===== config.mk =====
export PLATFORM = asap7
export DESIGN_NAME = mux_4_1_sync
export DESIGN_NICKNAME = d
export VERILOG_FILES = /design/src/rtl/mux_4_1_sync_pkg.sv /design/src/rtl/pipe_reg_sync.sv /design/src/rtl/mux_4_1_sync.sv
export SDC_FILE = /design/constraint.sdc
export NUM_CORES = 1
export LEC_CHECK = 0
export BUFFER_PORTS_ARGS = -buffer_cell BUFx2_ASAP7_75t_R
export CAP_MARGIN = 20
export CORE_ASPECT_RATIO = 1.2
export CORE_MARGIN = 2.5
export CORE_UTILIZATION = 38
export CORNER = BC
export DETAILED_ROUTE_END_ITERATION = 8
export PLACE_DENSITY = 0.91
export REMOVE_ABC_BUFFERS = 1
export SETUP_SLACK_MARGIN = 50.0
export SYNTH_ARGS = -nofsm -noshare
export SYNTH_HDL_FRONTEND = slang
export SYNTH_SLANG_ARGS = --single-unit

===== constraint.sdc =====
# times in ps, capacitances in fF
create_clock -name vclk -period 130
set_input_delay 13 -clock vclk [all_inputs]
set_output_delay 13 -clock vclk [all_outputs]
set_load 3 [all_outputs]

===== src/rtl/mux_4_1_sync_pkg.sv =====
// Shared select-code encodings for the 4-to-1 word multiplexer.
// Datapath control logic imports these so that both sides decode sel the same way.
package mux_4_1_sync_pkg;

  localparam int unsigned SEL_W = 2;

  typedef logic [0:SEL_W-1] sel_t;

  localparam sel_t SEL_A0 = 2'd0;
  localparam sel_t SEL_A1 = 2'd1;
  localparam sel_t SEL_A2 = 2'd2;
  localparam sel_t SEL_A3 = 2'd3;

endpackage : mux_4_1_sync_pkg


===== src/rtl/pipe_reg_sync.sv =====
// Generic WIDTH-bit pipeline register with synchronous active-high reset.
// Ports:
//   clk - rising-edge clock
//   rst - synchronous reset, active-high; clears q to all zeros
//   d   - next value, loaded every edge when rst=0
//   q   - registered value
module pipe_reg_sync #(
  parameter int unsigned WIDTH = 32
) (
  input  logic             clk,
  input  logic             rst,
  input  logic [0:WIDTH-1] d,
  output logic [0:WIDTH-1] q
);

  always_ff @(posedge clk) begin
    if (rst) begin
      q <= '0;
    end else begin
      q <= d;
    end
  end

endmodule : pipe_reg_sync


===== src/rtl/mux_4_1_sync.sv =====
// 4-to-1 word multiplexer with enable and optional registered output.
// Ports:
//   clk    - clock, used only when OUT_REG=1
//   rst    - synchronous active-high reset, used only when OUT_REG=1
//   a0..a3 - data inputs selected by sel = 0..3
//   sel    - unsigned select code, bit 0 is the MSB
//   enb    - enable; when 0 the selected value is forced to zero
//   y      - selected data (combinational when OUT_REG=0, one-cycle registered when OUT_REG=1)
module mux_4_1_sync
  import mux_4_1_sync_pkg::*;
#(
  parameter int unsigned WIDTH   = 32,
  parameter int unsigned OUT_REG = 0
) (
  input  logic             clk,
  input  logic             rst,
  input  logic [0:WIDTH-1] a0,
  input  logic [0:WIDTH-1] a1,
  input  logic [0:WIDTH-1] a2,
  input  logic [0:WIDTH-1] a3,
  input  logic [0:SEL_W-1] sel,
  input  logic             enb,
  output logic [0:WIDTH-1] y
);

  logic [0:WIDTH-1] sel_val;
  logic [0:WIDTH-1] v;

  // Compare chain rather than a defaulted case so an unknown sel propagates X
  // instead of silently picking a0.
  assign sel_val = (sel == SEL_A3) ? a3 :
                   (sel == SEL_A2) ? a2 :
                   (sel == SEL_A1) ? a1 : a0;

  assign v = enb ? sel_val : '0;

  generate
    if (OUT_REG == 1) begin : g_out_reg
      pipe_reg_sync #(
        .WIDTH (WIDTH)
      ) u_out_reg (
        .clk (clk),
        .rst (rst),
        .d   (v),
        .q   (y)
      );
    end else begin : g_out_comb
      // clk/rst are deliberately ignored in the combinational build.
      logic unused_clk_rst;
      assign unused_clk_rst = clk ^ rst;
      assign y = v;
    end
  endgenerate

endmodule : mux_4_1_sync


[Word-level counts from Yosys, hierarchy flattened]
Cells that the tools add are included.
Storage, ports and cells
  logic and storage cells: 7
  register bits after elaboration: 0
  input port bits: 133
  output and inout bits: 32
Cells by class
  equality and inequality tests: 3
  multiplexer cells: 4
Operators by type and width (number)
  32-bit 2-to-1 mux: 4
  2-bit equality test, second input constant: 2
  2-bit by 1-bit equality test with 1-bit output, second input constant: 1

[Logic depth before layout (Yosys ltp)]
Gate-level depths: netlist (run 1).
  depth in word-level cells: 5
  depth in mapped cells: 4
  mapped depth without buffers: 3

[Worst setup path after synthesis (run 1)]
No wires, ideal clock.
  path kind: input to output
  from: input port enb
  to: output port y[16] in the netlist's numbering
  buffers on the path: 2
  slack: 22.8 ps
  stages: 4
  data required time: 117.0 ps
  arrival: 94.2 ps
  path through: BUFx3 BUFx2 AND2x2 AO221x2
Between the ends
  word-level cells in the longest chain between the ends: 1
Ends and longest elaborated chain
  start, declared: RTL line mux_4_1_sync.sv:22  | input logic enb,
  32-bit 2-to-1 mux: RTL line mux_4_1_sync.sv:35  | assign v = enb ? sel_val : '0;
  end, declared: RTL line mux_4_1_sync.sv:23  | output logic [0:WIDTH-1] y
No other way between the ends.

[Worst setup path in the final report (run 1)]
  from: input port sel[1] in the netlist's numbering
  to: output port y[5] in the netlist's numbering
Between the ends
  word-level cells in the longest chain between the ends: 5
  elaborated cells between the ends (all ways): 7
  classes of those cells: 3 x eq/ne; 4 x mux
Ends and longest elaborated chain
  start, declared: RTL line mux_4_1_sync.sv:21  | input logic [0:SEL_W-1] sel,
  2-bit by 1-bit equality test with 1-bit output: RTL line mux_4_1_sync.sv:33  | (sel == SEL_A1) ? a1 : a0;
  32-bit 2-to-1 mux: RTL line mux_4_1_sync.sv:33
  32-bit 2-to-1 mux: RTL line mux_4_1_sync.sv:32  | (sel == SEL_A2) ? a2 :
  32-bit 2-to-1 mux (*): RTL line mux_4_1_sync.sv:31  | assign sel_val = (sel == SEL_A3) ? a3 :
  32-bit 2-to-1 mux (*): RTL line mux_4_1_sync.sv:35
Every way passes the cells marked *; elsewhere a longest branch is shown, timed or not.

==> metrics.md, run 1 <==
| Metric | Value |
|---|---|
| Total power draw | `397 uW` |
| Final setup fails | `0` |
| PD cells | `11100 nW/um^2` |
| Synth area leaders | `AND2x2 30%, AO221x2 26%, AND3x1 15%` |
| Critical Path Source | `sel[1]` |
| Final Util | `around three quarters` |
| Synth cell types | `12` |
| Slew @ Worst Pin | `26.6 ps` |
| Routability cong. | `0.530` |
| Die width | `11.5 um` |
| Worst EP required | `117 ps` |
| Layout area overhead | `87.4%` |
| Starting DRC count in detailed routing | `155` |
| FF+latch area | `0 sq um` |
| Initial Util | `40.7%` |
| Fraction of layout cells with a size suffix above 1 | `81.3%` |
| # diodes | `0` |
| Max Fclk | `~7.8 GHz` |
| Slew margin rel. | `91.7%` |
| FF+latch count | `0` |
| Minimum clock period | `127 ps` |
| Area fraction of the dominant cell type after synthesis | `30.3%` |
| Hold WS | `76.6 ps` |
| RSZ-0062 raised after global routing | `yes` |
| Post-CTS Hold Fix Bufs | `0` |
| CORE AREA | `about 47 sq um` |
| Cells after synthesis | `187` |
| CP arrival | `114 ps` |
| Crit start category | `primary input` |
| Postcts setup bufs | `0` |
| Nets | `483` |
| FP Rows | `27` |
| Pre-antenna DRT Iters | `4` |
| Die area | `about 150 sq um` |
| DRC violations left | `0` |
| Synth warn | `1` |
| Syn_area_per_cell | `0.102 sq um` |
| Vias | `2657` |
| Global routing usage summed across all routing layers | `7.98%` |
| Final Max Slew Viols | `0` |
| Antenna viol nets, final | `0` |
| Wire length per cell | `between 2 and 3 um` |
| First-pass GRT wire length | `roughly 1500 um` |
| Setup Crit Path Kind | `primary input to output port` |
| Sequential share of the synthesized area | `0%` |
| Final Cycle Share | `about 100%` |
| Max_cap viols | `0` |
| Pleak | `25.6 nW` |
| Min-delay src | `a3[0]` |
| HPWL after detailed placement | `861 um` |
| Vias per std cell | `between 6 and 7` |
| Pin count of the biggest net entering global routing | `19` |
| Outcome | `complete, no violations` |
| Hold crit path type | `primary input to output port` |
| Clkbuf count | `0` |
| Worst VDD drop | `1.70 mV` |
| IO buf count | `163` |
| Num ports | `about 170` |
| Final hold vios | `0` |
| Hold-critical path depth | `4` |
| Max Fanout on Critical Path | `8` |
| Critical Path End Type | `output port` |
| Post-synthesis cell area | `19.1 sq um` |
| Post-synth top area cell | `AND2x2` |
| Vias in the first global route | `2679` |
| Grt ovf | `0` |
| WHS Endpoint | `y[0]` |
| Die Ht | `12.8 um` |
| Setup TNS | `0 ps` |
| Drt total wl | `1070 um` |
critical path: stages:
cell and delay (ps):
BUFx12f 13, BUFx6f 16, AND2x2 15, AO21x1 15, AO221x2 25, BUFx3 16
placed cells by master, fill, tap and decap left out, drive strengths merged:
cell,count
INV,2
AO221,32
AO21,32
BUF,182
AND2,68
AND3,32
timing repair:
item | in CTS | in global routing
gates resized for setup | 63 | 24
gates cloned | 5 | 2
endpoints found under the setup margin | 32 | 32
pin swaps | 1 | 6
per-layer routing:
| layer | track usage, % | part of all wire (%) | up-vias | wire length [um] |
|---|---|---|---|---|
| M1 | - | - | 1020 | - |
| M2 | 12.4 | 28 | 1278 | 295 |
| M3 | 14.2 | 40 | 279 | 422 |
| M4 | 7.84 | 21 | 80 | 222 |
| M5 | 5.48 | 12 | 0 | 128 |
| M6 | 0 | 0 | 0 | 0 |
| M7 | 0 | 0 | - | 0 |
through the flow:
stage,worst slack [ps],area [sq um],cells
global route,0.600,35.7,402
global placement,-11.0,31.9,395
finish,2.57,35.7,402
detailed placement,-12.1,31.9,395
CTS,4.12,34.1,400
floorplan,9.64,16.8,165
Yosys cell counts:
cell type,count
BUFx6f,6
BUFx4f,3
BUFx2,5
BUFx3,8
AND3x1,32
AO221x2,31
AND2x4,1
AO21x1,32
INVx1,1
AO221x1,1
AND2x2,66
INVx4,1
where the power goes:
group	switching (mW)	internal (mW)	leakage (nW)
sequential	0	0	0
clock	0	0	0
combinational	0.145	0.251	25.6
final cells by class:
cell class | count | area [sq um]
Multi-Input combinational cell | 164 | 17.2
Inverter | 2 | 0.146
Fill cell | 240 | 11.1
Tap cell | 54 | 1.57
Timing Repair Buffer | 182 | 16.8
cell families (layout without fill, tap and decap cells):
logic type | after synthesis | in the layout | synth area share (%)
and+or+nand+nor | 99 | 100 | 45.8
AOI/OAI and AO/OA | 64 | 64 | 41.5
buffers and inverters | 24 | 184 | 12.7
worst max-delay path by stage:
stage	to	slack [ps]	depth (start not counted)
floorplan	y[8]	10	3
global placement	y[28]	-11	6
detailed placement	y[4]	-12	6
CTS	y[4]	4	6
global route	y[28]	0.6	6
finish	y[5]	3	6
Note: power is estimated with default switching activity, not from simulation.
==> run 2: changes to the inputs <==
--- a/constraint.sdc
+++ b/constraint.sdc
@@ -4,2 +4,2 @@
 set_output_delay 13 -clock vclk [all_outputs]
-set_load 3 [all_outputs]
+set_load 1 [all_outputs]
==> metrics.md, run 2 (synthesized netlist as in run 1, its figures left out) <==
| Metric | Value |
|---|---|
| Outcome | `complete, no violations` |
| Die Ht | `12.8 um (unchanged)` |
| Min-delay src | `a3[0]` |
| Die area | `146 sq um (unchanged)` |
| Minimum clock period | `129 ps (+1.59 ps)` |
| Critical path's most frequent cell | `BUFx12f` |
| First-pass GRT wire length | `1550 um (+3.8%)` |
| Final Cycle Share | `99.2% (+1.2 points)` |
| CORE AREA | `46.8 sq um (unchanged)` |
| RSZ-0062 raised after global routing | `yes` |
| Pin count of the biggest net entering global routing | `17 (-2)` |
| Total power draw | `375 uW (-5.5%)` |
| Hold-critical path depth | `4 (unchanged)` |
| Max Fanout on Critical Path | `8 (unchanged)` |
| Worst Path Buf+Inv | `3 (unchanged)` |
| Hold WS | `74.2 ps (-2.38 ps)` |
| Final hold vios | `0 (unchanged)` |
| Setup TNS | `0 ps (unchanged)` |
| Antenna viol nets, final | `0 (unchanged)` |
| IO buf count | `163 (unchanged)` |
| Placed Cells | `393 (-0.51%)` |
| Setup Crit Path Kind | `primary input to output port` |
| CP arrival | `116 ps (+2 ps)` |
| FP Rows | `27 (unchanged)` |
| Die width | `11.5 um (unchanged)` |
| # diodes | `0 (unchanged)` |
| Area taken by multi-input logic gates | `18.4 sq um (+6.8%)` |
| Worst EP required | `117 ps (about the same)` |
| WHS Endpoint | `y[0]` |
| Crit start category | `primary input` |
| Drt total wl | `1100 um (+2.7%)` |
| HPWL after detailed placement | `861 um (about the same)` |
| Final setup fails | `0 (unchanged)` |
| Grt ovf | `0 (unchanged)` |
| Global routing usage summed across all routing layers | `8.34% (+0.35 points)` |
| Nets | `484 (+0.21%)` |
| Pleak | `26.8 nW (+4.7%)` |
| Initial Util | `40.7% (unchanged)` |
| Hold crit path type | `primary input to output port` |
| Slew margin rel. | `91.4% (-0.25 points)` |
| FF+latch area | `0 sq um (unchanged)` |
| Fillers | `241 (+0.42%)` |
| Critical Path End Type | `output port` |
| Slew @ Worst Pin | `27.4 ps (+0.808 ps)` |
| Wire length per cell | `2.72 um (+2.5%)` |
| Layout area overhead | `91.0%` |
| Fin cells | `403 (+0.25%)` |
| Final Max Slew Viols | `0 (unchanged)` |
| Pre-antenna DRT Iters | `4 (unchanged)` |
| Slowest Stage Delay on Critical Path | `26 ps (about the same)` |
| FF+latch count | `0 (unchanged)` |
| Crit path cell chain | `BUFx12f, BUFx12f, AND2x4, AO21x1, AO221x2, BUFx3` |
| PD cells | `10300 nW/um^2 (-7.3%)` |
| Postcts setup bufs | `0 (unchanged)` |
| Max Fclk | `7.75 GHz (-1.2%)` |
| Vias per std cell | `6.78 (+2.6%)` |
| CP delay by family, top | `buffers and inverters` |
| Vias in the first global route | `2652 (-1.0%)` |
| Num ports | `165 (unchanged)` |
| Routability cong. | `0.525 (-0.85%)` |
| Max_cap viols | `0 (unchanged)` |
| Total stage count of the critical path | `6 (unchanged)` |
| Vias | `2732 (+2.8%)` |
| Most common cell after layout, fill and taps aside | `BUFx2` |
| Commonest cells after routing, fill and taps aside | `128 x BUFx2, 39 x AND2x2, 34 x BUFx3, 32 x AO21x1, 32 x AND3x1` |
| Starting DRC count in detailed routing | `135 (-13%)` |
| Critical path's slowest cell | `AO221x2` |
| Clkbuf count | `0 (unchanged)` |
| Fraction of layout cells with a size suffix above 1 | `81.4% (about the same)` |
| Worst VDD drop | `1.82 mV (+7.1%)` |
| DRC violations left | `0 (unchanged)` |
==> run 2: area by class of cell <==
cell class         instances  share of cell area [%]
inverters                  2                   0.441
multi-input cells        164                    50.5
well taps                 54                    4.33
repair buffers           183                    44.7
==> run 2: what timing repair did <==
item,4_1_cts,5_1_grt
pin swaps,6,24
hold buffers,0,0
setup endpoints to repair,32,32
resized for setup,79,23
gates cloned,10,0
==> run 2: worst max path at each step <==
stage / from / endpoint / slack, ps
floorplan: sel[1] / y[8] / 14
global placement: sel[1] / y[16] / -8
detailed placement: sel[1] / y[4] / -9
CTS: sel[1] / y[16] / 6
global route: sel[1] / y[20] / -2
finish: sel[1] / y[20] / 1
==> run 2: power by group <==
part           internal [mW]  switching (mW)
Sequential                 0               0
Combinational          0.249           0.126
Clock                      0               0
==> run 2: metrics by stage <==
stage | area [sq um] | setup WS [ps] | util (%)
global route | 36.4 | -2.12 | 77.7
detailed placement | 31.8 | -9.46 | 67.8
floorplan | 16.8 | 13.8 | -
CTS | 35.1 | 5.88 | 74.9
global placement | 31.8 | -8.17 | 67.8
finish | 36.4 | 0.977 | 77.7
==> run 2: metal layers <==
| metal | vias up | track usage [%] | routed length, um |
|---|---|---|---|
| M1 | 1022 | - | - |
| M2 | 1302 | 13.8 | 314 |
| M3 | 320 | 14.2 | 414 |
| M4 | 86 | 7.60 | 226 |
| M5 | 2 | 6.06 | 141 |
| M6 | 0 | 0 | 0 |
| M7 | - | 0 | 0 |
